**src/rtl/coin_keeper_if.sv**
```systemverilog
// Game-input/coin-status bundle between level logic and coin_keeper.
// The master side drives player state and game events; the slave side reports coin progress.
interface coin_keeper_if;
  logic       frame_clk;
  logic       game_start;
  logic       level_end;
  logic       game_over;
  logic [9:0] Player_X;
  logic [9:0] Player_Y;
  logic [11:0] Scroll_X;
  logic [2:0] CoinStatus;
  logic [1:0] Coin_Count;
  logic       coin_pulse;
  logic       Win;
  logic       Lose;

  modport master (
    output frame_clk, game_start, level_end, game_over, Player_X, Player_Y, Scroll_X,
    input  CoinStatus, Coin_Count, coin_pulse, Win, Lose
  );

  modport slave (
    input  frame_clk, game_start, level_end, game_over, Player_X, Player_Y, Scroll_X,
    output CoinStatus, Coin_Count, coin_pulse, Win, Lose
  );
endinterface

```
**src/rtl/coin_keeper.sv**
```systemverilog
// Tracks collection of the three level coins once per frame and freezes the tally at win/lose.
// Collision uses world-space X (scroll + screen X) and screen-space Y with strict box overlap.
module coin_keeper #(
  parameter logic [11:0] COIN1_X   = 12'd400,
  parameter logic [9:0]  COIN1_Y   = 10'd300,
  parameter logic [11:0] COIN2_X   = 12'd800,
  parameter logic [9:0]  COIN2_Y   = 10'd250,
  parameter logic [11:0] COIN3_X   = 12'd1200,
  parameter logic [9:0]  COIN3_Y   = 10'd300,
  parameter logic [9:0]  COIN_SIZE = 10'd16,
  parameter logic [9:0]  PLAYER_W  = 10'd16,
  parameter logic [9:0]  PLAYER_H  = 10'd32
) (
  input  logic Clk,
  input  logic Reset,
  coin_keeper_if.slave bus
);

  typedef enum logic [1:0] {IDLE, PLAYING, WON, LOST} state_e;

  state_e     state_q, state_d;
  logic [2:0] coin_q, coin_d;
  logic [1:0] count_q, count_d;
  logic       pulse_q, pulse_d;
  logic       frame_clk_delayed_q;

  logic       tick;
  logic [12:0] pwx;
  logic [2:0] hit;
  logic [2:0] cleared;

  assign tick = bus.frame_clk & ~frame_clk_delayed_q;
  assign pwx  = {1'b0, bus.Scroll_X} + {3'b000, bus.Player_X};

  // Widened sums (13-bit X, 11-bit Y) so no edge comparison can wrap.
  function automatic logic overlaps(input logic [12:0] px, input logic [9:0] py,
                                    input logic [11:0] cx, input logic [9:0] cy);
    logic x_ok;
    logic y_ok;
    x_ok = (px < ({1'b0, cx} + {3'b000, COIN_SIZE})) &&
           ({1'b0, cx} < (px + {3'b000, PLAYER_W}));
    y_ok = ({1'b0, py} < ({1'b0, cy} + {1'b0, COIN_SIZE})) &&
           ({1'b0, cy} < ({1'b0, py} + {1'b0, PLAYER_H}));
    return x_ok && y_ok;
  endfunction

  assign hit[0] = overlaps(pwx, bus.Player_Y, COIN1_X, COIN1_Y);
  assign hit[1] = overlaps(pwx, bus.Player_Y, COIN2_X, COIN2_Y);
  assign hit[2] = overlaps(pwx, bus.Player_Y, COIN3_X, COIN3_Y);
  assign cleared = hit & coin_q;

  always_comb begin
    state_d = state_q;
    coin_d  = coin_q;
    pulse_d = 1'b0;
    if (bus.game_start) begin
      state_d = PLAYING;
      coin_d  = 3'b111;
    end else begin
      unique case (state_q)
        PLAYING: begin
          // A tick on the same cycle as level_end/game_over still commits its hits.
          if (tick) begin
            coin_d  = coin_q & ~cleared;
            pulse_d = |cleared;
          end
          if (bus.game_over) begin
            state_d = LOST;
          end else if (bus.level_end) begin
            state_d = WON;
          end
        end
        default: ;
      endcase
    end
    count_d = {1'b0, ~coin_d[0]} + {1'b0, ~coin_d[1]} + {1'b0, ~coin_d[2]};
  end

  always_ff @(posedge Clk) begin
    if (Reset) begin
      state_q             <= IDLE;
      coin_q              <= 3'b111;
      count_q             <= 2'd0;
      pulse_q             <= 1'b0;
      frame_clk_delayed_q <= 1'b0;
    end else begin
      state_q             <= state_d;
      coin_q              <= coin_d;
      count_q             <= count_d;
      pulse_q             <= pulse_d;
      frame_clk_delayed_q <= bus.frame_clk;
    end
  end

  assign bus.CoinStatus = coin_q;
  assign bus.Coin_Count = count_q;
  assign bus.coin_pulse = pulse_q;
  assign bus.Win        = (state_q == WON);
  assign bus.Lose       = (state_q == LOST);

endmodule

```
**src/flat_wrapper.sv**
```systemverilog
// flat-port wrapper written by rule: the top's interface ports become plain ports
module coin_keeper_flat 
#(
  parameter logic [11:0] COIN1_X   = 12'd400,
  parameter logic [9:0]  COIN1_Y   = 10'd300,
  parameter logic [11:0] COIN2_X   = 12'd800,
  parameter logic [9:0]  COIN2_Y   = 10'd250,
  parameter logic [11:0] COIN3_X   = 12'd1200,
  parameter logic [9:0]  COIN3_Y   = 10'd300,
  parameter logic [9:0]  COIN_SIZE = 10'd16,
  parameter logic [9:0]  PLAYER_W  = 10'd16,
  parameter logic [9:0]  PLAYER_H  = 10'd32
)
  (Clk, Reset, bus_frame_clk, bus_game_start, bus_level_end, bus_game_over, bus_Player_X, bus_Player_Y, bus_Scroll_X, bus_CoinStatus, bus_Coin_Count, bus_coin_pulse, bus_Win, bus_Lose);
  coin_keeper_if bus_i ();
  input  logic Clk;
  input  logic Reset;
  input wire logic [$bits(bus_i.frame_clk)-1:0] bus_frame_clk;
  input wire logic [$bits(bus_i.game_start)-1:0] bus_game_start;
  input wire logic [$bits(bus_i.level_end)-1:0] bus_level_end;
  input wire logic [$bits(bus_i.game_over)-1:0] bus_game_over;
  input wire logic [$bits(bus_i.Player_X)-1:0] bus_Player_X;
  input wire logic [$bits(bus_i.Player_Y)-1:0] bus_Player_Y;
  input wire logic [$bits(bus_i.Scroll_X)-1:0] bus_Scroll_X;
  output wire logic [$bits(bus_i.CoinStatus)-1:0] bus_CoinStatus;
  output wire logic [$bits(bus_i.Coin_Count)-1:0] bus_Coin_Count;
  output wire logic [$bits(bus_i.coin_pulse)-1:0] bus_coin_pulse;
  output wire logic [$bits(bus_i.Win)-1:0] bus_Win;
  output wire logic [$bits(bus_i.Lose)-1:0] bus_Lose;
  assign bus_i.frame_clk = bus_frame_clk;
  assign bus_i.game_start = bus_game_start;
  assign bus_i.level_end = bus_level_end;
  assign bus_i.game_over = bus_game_over;
  assign bus_i.Player_X = bus_Player_X;
  assign bus_i.Player_Y = bus_Player_Y;
  assign bus_i.Scroll_X = bus_Scroll_X;
  assign bus_CoinStatus = bus_i.CoinStatus;
  assign bus_Coin_Count = bus_i.Coin_Count;
  assign bus_coin_pulse = bus_i.coin_pulse;
  assign bus_Win = bus_i.Win;
  assign bus_Lose = bus_i.Lose;
  coin_keeper #(.COIN1_X(COIN1_X), .COIN1_Y(COIN1_Y), .COIN2_X(COIN2_X), .COIN2_Y(COIN2_Y), .COIN3_X(COIN3_X), .COIN3_Y(COIN3_Y), .COIN_SIZE(COIN_SIZE), .PLAYER_W(PLAYER_W), .PLAYER_H(PLAYER_H)) u_core (.Clk(Clk), .Reset(Reset), .bus(bus_i));
endmodule
```
**config.mk**
```make
export PLATFORM = asap7
export DESIGN_NAME = coin_keeper_flat
export DESIGN_NICKNAME = d
export VERILOG_FILES = /design/src/rtl/coin_keeper_if.sv /design/src/rtl/coin_keeper.sv /design/src/flat_wrapper.sv
export SDC_FILE = /design/constraint.sdc
export NUM_CORES = 1
export LEC_CHECK = 0
export ABC_AREA = 1
export BUFFER_PORTS_ARGS = -buffer_cell BUFx2_ASAP7_75t_R
export CAP_MARGIN = 20
export CELL_PAD_IN_SITES_DETAIL_PLACEMENT = 0
export CELL_PAD_IN_SITES_GLOBAL_PLACEMENT = 1
export CORE_MARGIN = 2
export CORE_UTILIZATION = 40
export CORNER = BC
export CTS_CLUSTER_DIAMETER = 10
export CTS_CLUSTER_SIZE = 10
export DETAILED_ROUTE_END_ITERATION = 8
export PLACE_DENSITY = 0.9
export SETUP_SLACK_MARGIN = 20.0
export SYNTH_ARGS = -nofsm -noshare
export SYNTH_HDL_FRONTEND = slang
export SYNTH_SLANG_ARGS = --single-unit
```
**constraint.sdc**
```tcl
# times in ps, capacitances in fF
create_clock -name Clk -period 401 [get_ports Clk]
set_clock_uncertainty 20 [all_clocks]
set_input_delay 100.25 -clock Clk [delete_from_list [all_inputs] [get_ports Clk]]
set_output_delay 100.25 -clock Clk [all_outputs]
set_load 5 [all_outputs]
```
; ---- Word level (Yosys, flattened, before mapping)
; Index checks and enable logic that the tools add are counted.
[totals]
regBits = 9
latch_bits = 0
ram_bits = 0
romBits = 0
in_bits = 38
output_inout_bits = 8
word_cells = 57
n_memories = 0
[classes]
n_addsub = 5
n_mul = 0
div_mod_pow = 0
n_lt_le_gt_ge = 10
eq_ne = 3
shifts = 0
n_mux = 7
bitwise_logic = 10
reduce_logical = 16
[ops]
columns = operator, n
row1 = 10-bit by 9-bit < comparator with 1-bit output (second input constant), 2
row2 = 12-bit by 10-bit adder with 13-bit output, 1
row3 = 13-bit by 5-bit adder with 13-bit output (second input constant), 1
row4 = 10-bit by 13-bit < comparator with 1-bit output (first input constant), 1
row5 = 11-bit by 13-bit < comparator with 1-bit output (first input constant), 1
row6 = 13-bit by 10-bit < comparator with 1-bit output (second input constant), 1
row7 = 13-bit by 11-bit < comparator with 1-bit output (second input constant), 1
row8 = 13-bit by 9-bit < comparator with 1-bit output (second input constant), 1
row9 = 9-bit by 13-bit < comparator with 1-bit output (first input constant), 1
row10 = 10-bit by 6-bit adder with 11-bit output (second input constant), 1
row11 = 8-bit by 11-bit < comparator with 1-bit output (first input constant), 1
row12 = 9-bit by 11-bit < comparator with 1-bit output (first input constant), 1
row13 = 3-bit two-way mux, 3
row14 = 1-bit logical AND, 8
row15 = 3-bit bitwise AND, 2
row16 = 1-bit inverter, 6
row17 = 2-bit == test (second input constant), 2
row18 = 2-bit two-way mux, 2
row19 = 2-bit AND reduction, 2
row20 = 2-bit nonzero test, 2
row21 = 4-bit OR reduction, 1
row22 = 3-bit inverter, 1
row23 = 3-bit nonzero test, 1
row24 = 3-bit OR reduction, 1
row25 = 6 further kinds, 7

; ---- Depth between registers and ports, before layout
; Gate-level depths: netlist of the first run.
[depth]
word_depth = 14
depth_mapped = 15
mapped_depth_nobuf = 15

; ---- Worst setup path before layout of the first run
; No wires, ideal clock.
[synth_timing]
path_type = in2reg
start = in bus_Player_X[0]
end = reg u_core.count_q[0], in the netlist u_core.bus.Coin_Count[0]
setup_ps = 15.4
arrival_time_ps = 322.3
required_ps = 365.6
setup_slack_ps = 43.3
stages = 15
path_buffers = 0
cell_sequence = NAND2x1 INVx1 NAND2x2 AOI21x1 AOI21x1 XOR2x2 NOR2x1 NOR2x1 NAND2x1 NOR2x1 NAND3x1 OAI21x1 AND2x4 FAx1 NOR2x1
[synth_between]
elab_chain_cells = 14
word_cells_on_any_way = 25
classes_between = add/sub: 4 / order compare: 6 / mux: 3 / bitwise: 6 / reduce/logical: 6
[synth_rtl]
columns = element, line
row1 = start: declaration, flat_wrapper.sv:22  ; input wire logic [$bits(bus_i.Player_X)-1:0] bus_Player_X;
row2 = 12-bit by 10-bit adder with 13-bit output (*), coin_keeper.sv:33  ; assign pwx = {1'b0, bus.Scroll_X} + {3'b000, bus.Player_X};
row3 = 13-bit by 5-bit adder with 13-bit output, coin_keeper.sv:41  ; ({1'b0, cx} < (px + {3'b000, PLAYER_W}));
row4 = 9-bit by 13-bit < comparator with 1-bit output or 10-bit by 13-bit < comparator with 1-bit output (tied branches), coin_keeper.sv:41
row5 = 1-bit logical AND, coin_keeper.sv:40  ; x_ok = (px < ({1'b0, cx} + {3'b000, COIN_SIZE})) &&
row6 = 1-bit logical AND, coin_keeper.sv:44  ; return x_ok && y_ok;
row7 = 3-bit bitwise AND (*), coin_keeper.sv:50  ; assign cleared = hit & coin_q;
row8 = 3-bit inverter (*), coin_keeper.sv:64  ; coin_d = coin_q & ~cleared;
row9 = 3-bit bitwise AND (*), coin_keeper.sv:64
row10 = 3-bit two-way mux (*), coin_keeper.sv:63  ; if (tick) begin
row11 = 3-bit two-way mux (*), coin_keeper.sv:60  ; unique case (state_q)
row12 = 3-bit two-way mux (*), coin_keeper.sv:56  ; if (bus.game_start) begin
row13 = 1-bit inverter, coin_keeper.sv:76  ; count_d = {1'b0, ~coin_d[0]} + {1'b0, ~coin_d[1]} + {1'b0, ~coin_d[2]};
row14 = 1-bit by 1-bit adder with 2-bit output, coin_keeper.sv:76
row15 = 2-bit by 1-bit adder with 2-bit output (*), coin_keeper.sv:76
row16 = end signal: assignment, coin_keeper.sv:89  ; count_q <= count_d;
row17 = end: declaration, coin_keeper.sv:23  ; logic [1:0] count_q, count_d;
; Mark *: on every way between the ends. The rest lies on a longest branch, timed or not.
; A chain may end at the register's enable or synchronous reset.

; ---- Worst setup path after layout of the first run
[layout_timing]
start = in bus_Player_X[1]
end = reg u_core.count_q[0], in the netlist u_core.bus.Coin_Count[0]
; The elaborated chain is that of the path after synthesis.

==> qor.txt, run 1 <==
outcome - finished clean
Layout Nets - 295
Routed M3 length - 155 µm
Routed WL per cell - 1.26 µm
sequential share of the synthesized area - 11.7%
Critical Path Max Stage Delay - 38 ps
CTS buffer count - 3
synthesized flop and latch total - 9
n_diodes - 0
clk slew on worst S/H paths - 12 ps
Avg Synthesized Cell Area - 0.109 µm²
Crit Path Class - in2reg
Longest Clk Path Bufs - 2
max-slew violations - 0
clk sinks - 9
crit-path cells - BUFx2 -> NAND2x1 -> OAI21x1 -> AOI21x1 -> XOR2x2 -> INVx3 -> NOR2x1 -> NOR2x1 -> NAND2x1 -> NOR2x1 -> NAND3x1 -> OAI21x1 -> AND2x4 -> FAx1 -> NOR2x1
Synth Warn # - 1
Max VDD drop - 935 µV
Pleak - 16.8 nW
Congestion Overflow GR - 0
Syn Inst Count - 206
number of gates resized after cts - 0
htree depth - 1
delay-heaviest family, CP - simple AND/OR/NAND/NOR gates
Setup TNS - 0 ps
Hold Buf Count CTS - 0
Hold Slack - 27.1 ps
Die Area - 132 µm²
reg-to-reg startpoint - u_core.state_q[0]
WP data arrival - 349 ps
via count - 1607
nature of the critical path startpoint - input pin
Synth Net Count - 245
vias in the first global route - 1604
period utilisation layout - 86.9%
Clk Latency, worst-skew pair - 28 ps
largest net degree at the start of global routing - 7
first-pass GRT wire length - 670 µm
Max Cap Viol - 0
M4 Wirelength - 23 µm
Core Area - 53.9 µm²
measured slew at the worst slew-check pin - 45.1 ps
CTS Root Buffer Type - BUFx2
wire length on M2 - 175 µm
die height - 11.5 µm
slew margin rel. - 85.9%
placer congestion estimate - 0.521
Final ANT Viol Nets - 0
Synth-to-Final Area Change - 23.0%
pwr dens - 5880 nW/µm²
Via density - 5.20
Critical Path RT - 401 ps
worst path buffer plus inverter count - 2
Max Freq - 2.87 GHz
RSZ-0062 raised after global routing - false
Final Hold Viols - 0
global-route usage over all layers - 3.70%
Pre-Repair DR Iteration Count - 2
Die W - 11.5 µm
initial drt markers - 28
initial core utilization - 41.5%
post-DP HPWL - 379 µm
CP startpoint - bus_Player_X[1]
Hold Crit Class - reg2reg
hold_sp - u_core.bus.CoinStatus[2]
Tot Pwr - 0.000162 W
final setup violation count - 0
routed wire length - 390 µm
CP most frequent cell - NOR2x1
CTS tree - done
I/O pin total - 46
filler cell count in the final layout - 313
share of cells above drive strength 1 - 36.1%
Max stage delay cell, worst path - XOR2x2
unique cell type count in the Yosys netlist - 27
DR DRC count - 0
FF-to-FF setup slack - 195 ps
post-layout min period - 348 ps
post-CTS setup buffer count - 0
# port buffers - 45
Crit Path Max Fanout - 6
Setup crit end kind - register
cell row count - 27
Synth Cell Area - 22.4 µm²
[worst paths after layout]
| kind | endpoint | cells past startpoint |
|---|---|---|
| worst max-delay path | u_core.bus.Coin_Count[0] | 15 |
| worst min-delay path | u_core.bus.CoinStatus[2] | 3 |
| worst max register to register | u_core.bus.Coin_Count[0] | 7 |
| worst min register to register | u_core.bus.CoinStatus[2] | 3 |
[layout make-up]
type,instances,area (µm²),share of cell area (%)
Timing Repair Buffer,45,3.28,11.9
Tap cell,54,1.57,5.72
Multi-Input combinational cell,157,17.9,65.1
Clock buffer,4,0.292,1.06
Sequential cell,9,2.62,9.53
Inverter,40,1.84,6.67
[power breakdown]
| group | internal, W | switching (W) |
|---|---|---|
| Combinational | 0.0000402 | 0.0000619 |
| Clock | 0.0000132 | 0.0000116 |
| Sequential | 0.0000344 | 0.000000593 |
[cell families after synthesis]
| family | count (synthesis) | synth area share, % |
|---|---|---|
| compound gates | 50 | 25.7 |
| xor+xnor | 17 | 12.4 |
| fa+ha+maj | 1 | 0.912 |
| buf+inv | 40 | 8.21 |
| flops | 9 | 11.7 |
| simple gates | 89 | 41.0 |
[cell usage after synthesis]
master	instances	area [µm²]
AND2x2	7	0.612
AND2x4	1	0.146
AND3x1	3	0.262
AND4x1	1	0.102
AO21x1	1	0.0875
AOI21x1	21	2.45
DFFHQNx1	9	2.62
FAx1	1	0.204
INVx1	36	1.57
INVx2	2	0.117
INVx3	2	0.146
NAND2x1	21	1.84
NAND2x2	6	0.875
NAND3x1	8	1.28
NOR2x1	31	2.71
NOR2x2	4	0.583
NOR3x1	2	0.321
OA211x2	2	0.233
OA21x2	3	0.306
OAI21x1	23	2.68
OR2x2	2	0.175
OR3x1	2	0.175
OR4x1	1	0.102
XNOR2x1	2	0.350
XNOR2x2	5	0.802
XOR2x1	1	0.175
XOR2x2	9	1.44
[metal layers]
metal  vias to the layer above  global-route usage (%)  share of wire [%]
M1                         740                       -                  -
M2                         784                    8.45                 45
M3                          59                    6.20                 40
M4                          24                    1.34                5.9
M5                           0                    2.21                9.2
M6                           0                       0                  0
M7                           -                       0                  0
[state kept, by name, indices dropped and copies added, names as in the netlist]
| name | flops |
|---|---|
| u_core.state_q | 2 |
| u_core.frame_clk_delayed_q | 1 |
| u_core.bus.Coin_Count | 2 |
| u_core.bus.coin_pulse | 1 |
| u_core.bus.CoinStatus | 3 |
[placed cells by master (no fill, tap or decap)]
cell / Yosys / layout
AND4x1: 1 / 1
XNOR2x1: 2 / 2
OR3x1: 2 / 2
XOR2x2: 9 / 9
INVx3: 2 / 2
NAND2x1: 21 / 21
NAND3x1: 8 / 8
NAND2x2: 6 / 6
XOR2x1: 1 / 1
INVx2: 2 / 2
DFFHQNx1: 9 / 9
AO21x1: 1 / 1
INVx1: 36 / 36
OR4x1: 1 / 1
OAI21x1: 23 / 23
AND3x1: 3 / 3
OA21x2: 3 / 3
FAx1: 1 / 1
AND2x4: 1 / 1
XNOR2x2: 5 / 5
BUFx2: 0 / 49
NOR2x1: 31 / 31
AND2x2: 7 / 7
AOI21x1: 21 / 21
OR2x2: 2 / 2
OA211x2: 2 / 2
NOR3x1: 2 / 2
NOR2x2: 4 / 4
[stage by stage]
| step | area [µm²] | cells | utilization, % | setup slack (ps) |
|---|---|---|---|---|
| 2_1_floorplan | 22.4 | 206 | - | 43.3 |
| 3_3_place_gp | 27.2 | 305 | 50.5 | 18.7 |
| 3_5_place_dp | 27.2 | 305 | 50.5 | 17.4 |
| 4_1_cts | 27.5 | 309 | 51.0 | 53.1 |
| 5_1_grt | 27.5 | 309 | 51.0 | 42.5 |
| 6_report | 27.5 | 309 | 51.0 | 52.7 |
[worst register-to-register path, stage by stage, from the launching register on]
cell	delay, ps
DFFHQNx1	44
INVx1	16
AND4x1	23
INVx1	15
OA21x2	24
NOR2x2	12
FAx1	36
NOR2x1	10
No activity file was read; power rests on OpenSTA's default activity.
==> inputs of run 2 (changes only) <==
CORE_ASPECT_RATIO = 0.7   (was default)
PLACE_DENSITY = 0.92   (was 0.9)
==> run 2 against run 1 <==
Wire length is 6.2% higher. Fmax is 0.80% lower. Combinational power hardly changed. Register-to-register slack worse by 4 ps. Non-clock buffer count stayed put. Die area is 0.72% higher. Largest cell class unchanged.
==> qor.txt, run 2 (synthesis results as in run 1) <==
post-DP HPWL - 395 µm (+4.1%)
Setup TNS - 0 ps (unchanged)
Crit Path Max Fanout - 6 (unchanged)
routed wire length - 414 µm (+6.2%)
Hold Buf Count CTS - 0 (unchanged)
Final ANT Viol Nets - 0 (unchanged)
Hold Path Sink - u_core.bus.CoinStatus[2]
Pleak - 16.8 nW (unchanged)
die height - 10.3 µm (-11%)
share of cells above drive strength 1 - 36.1% (unchanged)
measured slew at the worst slew-check pin - 44.4 ps (-0.691 ps)
CTS tree - done
Crit Path Class - in2reg
n_diodes - 0 (unchanged)
initial drt markers - 8 (-71%)
worst r2r dst - u_core.bus.Coin_Count[0]
Cells after DPL - 295 (-3.3%)
Die W - 12.9 µm (+13%)
pwr dens - 5980 nW/µm² (+1.6%)
final setup violation count - 0 (unchanged)
Die Area - 133 µm² (+0.72%)
Max Cap Viol - 0 (unchanged)
Setup crit end kind - register
most frequent cells in the layout - BUFx2 (49), INVx1 (36), NOR2x1 (31), OAI21x1 (23)
nature of the critical path startpoint - input pin
Max VDD drop - 2220 µV (+140%)
global-route usage over all layers - 3.98% (+0.28 points)
post-layout min period - 351 ps (+2.82 ps)
Routed WL per cell - 1.38 µm (+9.7%)
FF-to-FF setup slack - 191 ps (-4 ps)
max-slew violations - 0 (unchanged)
Final Hold Viols - 0 (unchanged)
clk slew on worst S/H paths - 13 ps (about the same)
WP data arrival - 352 ps (+3 ps)
reg-to-reg startpoint - u_core.state_q[0]
cell row count - 22 (-19%)
number of gates resized after cts - 0 (unchanged)
slew margin rel. - 86.1% (+0.22 points)
count of cells along the worst hold path - 3 (unchanged)
clk sinks - 9 (unchanged)
worst-case reg-to-reg path depth - 7 (unchanged)
largest net degree at the start of global routing - 7 (unchanged)
initial core utilization - 42.5% (+1.0 points)
Via density - 5.57 (+7.0%)
Congestion Overflow GR - 0 (unchanged)
hold_sp - u_core.bus.CoinStatus[2]
I/O pin total - 46 (unchanged)
Clk Latency, worst-skew pair - 29 ps (about the same)
via count - 1664 (+3.5%)
Pre-Repair DR Iteration Count - 2 (unchanged)
fin cells - 299 (-3.2%)
DR DRC count - 0 (unchanged)
Core Area - 52.6 µm² (-2.5%)
outcome - finished clean
Critical Path RT - 402 ps (about the same)
Synth-to-Final Area Change - 21.7%
post-placement setup slack - 13.6 ps (-3.76 ps)
RSZ-0062 raised after global routing - false
post-CTS setup buffer count - 0 (unchanged)
Max Freq - 2.85 GHz (-0.80%)
Final Worst Setup Slack - 49.9 ps (-2.82 ps)
Layout Nets - 295 (unchanged)
most common cell after layout, fill and taps aside - BUFx2
htree depth - 1 (unchanged)
CTS Root Buffer Type - BUFx2
placer congestion estimate - 0.524 (+0.67%)
Longest Clk Path Bufs - 2 (unchanged)
Hold Crit Class - reg2reg
max reg flops - 3 (unchanged)
first-pass GRT wire length - 705 µm (+5.2%)
period utilisation layout - 87.6% (+0.70 points)
vias in the first global route - 1644 (+2.5%)
# port buffers - 45 (unchanged)
CTS buffer count - 3 (unchanged)
-- run 2: routing by layer --
layer / vias up / track usage [%] / wire length, µm
M1: 738 / - / -
M2: 826 / 8.90 / 172
M3: 68 / 7.09 / 168
M4: 30 / 1.71 / 39
M5: 2 / 1.82 / 34
M6: 0 / 0 / 0
M7: - / 0 / 0
-- run 2: worst max path at each step --
stage	start	to	slack, ps	depth (start not counted)
after detailed placement	bus_Player_X[1]	u_core.bus.Coin_Count[0]	14	15
after global routing	bus_Player_X[1]	u_core.bus.Coin_Count[0]	37	15
after CTS	bus_Player_X[1]	u_core.bus.Coin_Count[0]	49	15
final	bus_Player_X[1]	u_core.bus.Coin_Count[0]	50	15
after global placement	bus_Player_X[1]	u_core.bus.Coin_Count[0]	17	15
after floorplan	bus_Player_X[0]	u_core.bus.Coin_Count[0]	43	15
-- run 2: final cells by class --
type	instances	area (µm²)
sequential	9	2.62
tap	44	1.28
clock buffer	4	0.292
inverter	40	1.84
multi-input combinational	157	17.9
fill	320	25.4
timing repair buffer	45	3.28
-- run 2: critical path, stage by stage --
cell and delay (ps):
BUFx2 15, NAND2x1 17, OAI21x1 19, AOI21x1 17, XOR2x2 39, INVx3 11, NOR2x1 14, NOR2x1 11
NAND2x1 10, NOR2x1 11, NAND3x1 11, OAI21x1 13, AND2x4 18, FAx1 32, NOR2x1 10
-- run 2: where the power goes --
part | total [W] | switching (W) | internal [W]
registers | 0.0000350 | 0.000000619 | 0.0000344
clock network | 0.0000253 | 0.0000121 | 0.0000132
logic | 0.000103 | 0.0000624 | 0.0000402
total | 0.000163 | 0.0000751 | 0.0000878
-- run 2: per-stage QoR --
stage	util, %	cell area (µm²)	hold slack, ps	total power (W)
6_report	51.8	27.2	27.9	0.000163
4_1_cts	51.8	27.2	28.4	0.000164
5_1_grt	51.8	27.2	30.8	0.000168
3_5_place_dp	51.2	26.9	28.0	0.000139
3_3_place_gp	51.2	26.9	27.1	0.000139
2_1_floorplan	-	22.4	26.9	0.000120
==> inputs of run 3 (changes only) <==
CORE_ASPECT_RATIO = 0.6   (was 0.7)
CORE_UTILIZATION = 41   (was 40)
PLACE_DENSITY = 0.94   (was 0.92)
==> run 3 against run 2 <==
Sequential share of layout area about the same. Sequential power hardly changed. Non-clock buffer count unchanged. Fmax decreased by 0.35%. Die area decreased by 0.84%. First-iteration DRC count rose to 2.5 times the previous value. Flip-flop and latch count unchanged. Clock power grew 2%. Combinational power barely moved. Wire length rose by 3.1%. Critical endpoint unchanged. Largest cell class unchanged.
==> qor.txt, run 3 (synthesis results as in run 1) <==
outcome - finished clean
clk slew on worst S/H paths - 13 ps (about the same)
CTS buffer count - 3 (unchanged)
Hold Crit Class - reg2reg
M2 Use GR - 10.2% (+1.3 points)
share of cells above drive strength 1 - 36.1% (unchanged)
pwr dens - 6050 nW/µm² (+1.1%)
Tot Pwr - 0.000164 W (+0.66%)
Routed M3 length - 160 µm (-4.8%)
nature of the critical path startpoint - input pin
post-DP HPWL - 409 µm (+3.7%)
routed wire length - 427 µm (+3.1%)
die height - 9.72 µm (-5.2%)
Core Area - 51.0 µm² (-3.0%)
Longest Clk Path Bufs - 2 (unchanged)
DR DRC count - 0 (unchanged)
Die Area - 132 µm² (-0.84%)
htree depth - 1 (unchanged)
Crit Path Class - in2reg
Max Cap Viol - 0 (unchanged)
via count - 1690 (+1.6%)
Pre-Repair DR Iteration Count - 2 (unchanged)
post-placement setup slack - 13.9 ps (+0.261 ps)
M4 Track Usage GR - 2.03% (+0.32 points)
Max VDD drop - 2260 µV (+1.6%)
Hold Buf Count CTS - 0 (unchanged)
largest net degree at the start of global routing - 7 (unchanged)
Routed WL per cell - 1.45 µm (+4.5%)
Final ANT Viol Nets - 0 (unchanged)
Max Freq - 2.84 GHz (-0.35%)
post-layout min period - 352 ps (+1.25 ps)
Critical Path RT - 402 ps (about the same)
Congestion Overflow GR - 0 (unchanged)
placer congestion estimate - 0.552 (+5.3%)
CTS Root Buffer Type - BUFx2
max reg flops - 3 (unchanged)
initial drt markers - 20 (+12)
wire length on M2 - 196 µm (+14%)
Layout Nets - 295 (unchanged)
number of gates resized after cts - 0 (unchanged)
most frequent cells in the layout - BUFx2 (49), INVx1 (36), NOR2x1 (31), OAI21x1 (23)
Setup TNS - 0 ps (unchanged)
clk sinks - 9 (unchanged)
cell row count - 20 (-9.1%)
Synth-to-Final Area Change - 21.2%
Crit Path Max Fanout - 6 (unchanged)
first-pass GRT wire length - 721 µm (+2.3%)
WP data arrival - 354 ps (+2 ps)
DP Area - 26.8 µm² (-0.43%)
initial core utilization - 43.9% (+1.3 points)
CTS tree - done
Final Worst Setup Slack - 48.6 ps (-1.25 ps)
period utilisation layout - 87.9% (+0.31 points)
Final Hold Viols - 0 (unchanged)
final core occ - 53.1% (+1.4 points)
Via density - 5.73 (+2.9%)
Setup crit end kind - register
Die W - 13.5 µm (+4.6%)
Clk Latency, worst-skew pair - 29 ps (about the same)
slew margin rel. - 85.8% (-0.32 points)
# port buffers - 45 (unchanged)
RSZ-0062 raised after global routing - false
I/O pin total - 46 (unchanged)
Pleak - 16.8 nW (unchanged)
final instance area - 27.1 µm² (-0.43%)
n_diodes - 0 (unchanged)
max-slew violations - 0 (unchanged)
grt peak-use layer - M2
most common cell after layout, fill and taps aside - BUFx2
global-route usage over all layers - 4.05% (+0.064 points)
vias in the first global route - 1598 (-2.8%)
M4 Wirelength - 42 µm (+7.7%)
post-CTS setup buffer count - 0 (unchanged)
measured slew at the worst slew-check pin - 45.4 ps (+1.02 ps)
global-route M3 utilization - 6.02% (-1.1 points)
final setup violation count - 0 (unchanged)
-- run 3: final timing paths --
kind	startpoint	to	slack, ps	depth (start not counted)
hold / removal	u_core.bus.CoinStatus[2]	u_core.bus.CoinStatus[2]	27	3
setup / recovery	bus_Player_X[1]	u_core.bus.Coin_Count[0]	49	15
hold reg to reg	u_core.bus.CoinStatus[2]	u_core.bus.CoinStatus[2]	27	3
setup reg to reg	u_core.state_q[0]	u_core.bus.Coin_Count[0]	191	7
-- run 3: layout make-up --
type	instances	area, µm²
inverters	40	1.84
well taps	40	1.17
fillers	317	23.9
flip-flops and latches	9	2.62
clock buffers	4	0.292
multi-input cells	157	17.9
repair buffers	45	3.28
-- run 3: power breakdown --
| group | total, W | switching [W] | leakage [nW] | internal [W] |
|---|---|---|---|---|
| registers | 0.0000350 | 0.000000613 | 1.35 | 0.0000344 |
| clock network | 0.0000258 | 0.0000126 | 0.174 | 0.0000132 |
| logic | 0.000103 | 0.0000629 | 15.3 | 0.0000403 |
| total | 0.000164 | 0.0000762 | 16.8 | 0.0000878 |
-- run 3: worst max-delay path, cell delays in order --
cell and delay, ps:
BUFx2 15, NAND2x1 17, OAI21x1 20, AOI21x1 16, XOR2x2 39, INVx3 11
NOR2x1 14, NOR2x1 10, NAND2x1 11, NOR2x1 12, NAND3x1 11, OAI21x1 13
AND2x4 18, FAx1 32, NOR2x1 10
-- run 3: per-layer routing --
metal	vias to the layer above	part of all wire, %
M7	-	0
M4	25	9.8
M6	0	0
M2	849	46
M3	77	37
M5	0	6.3
M1	739	-
-- run 3: through the flow --
stage          hold slack [ps]  cells
6_report                  27.0    295
3_5_place_dp              27.2    291
2_1_floorplan             26.9    206
5_1_grt                   29.7    295
4_1_cts                   27.5    295
3_3_place_gp              26.6    291
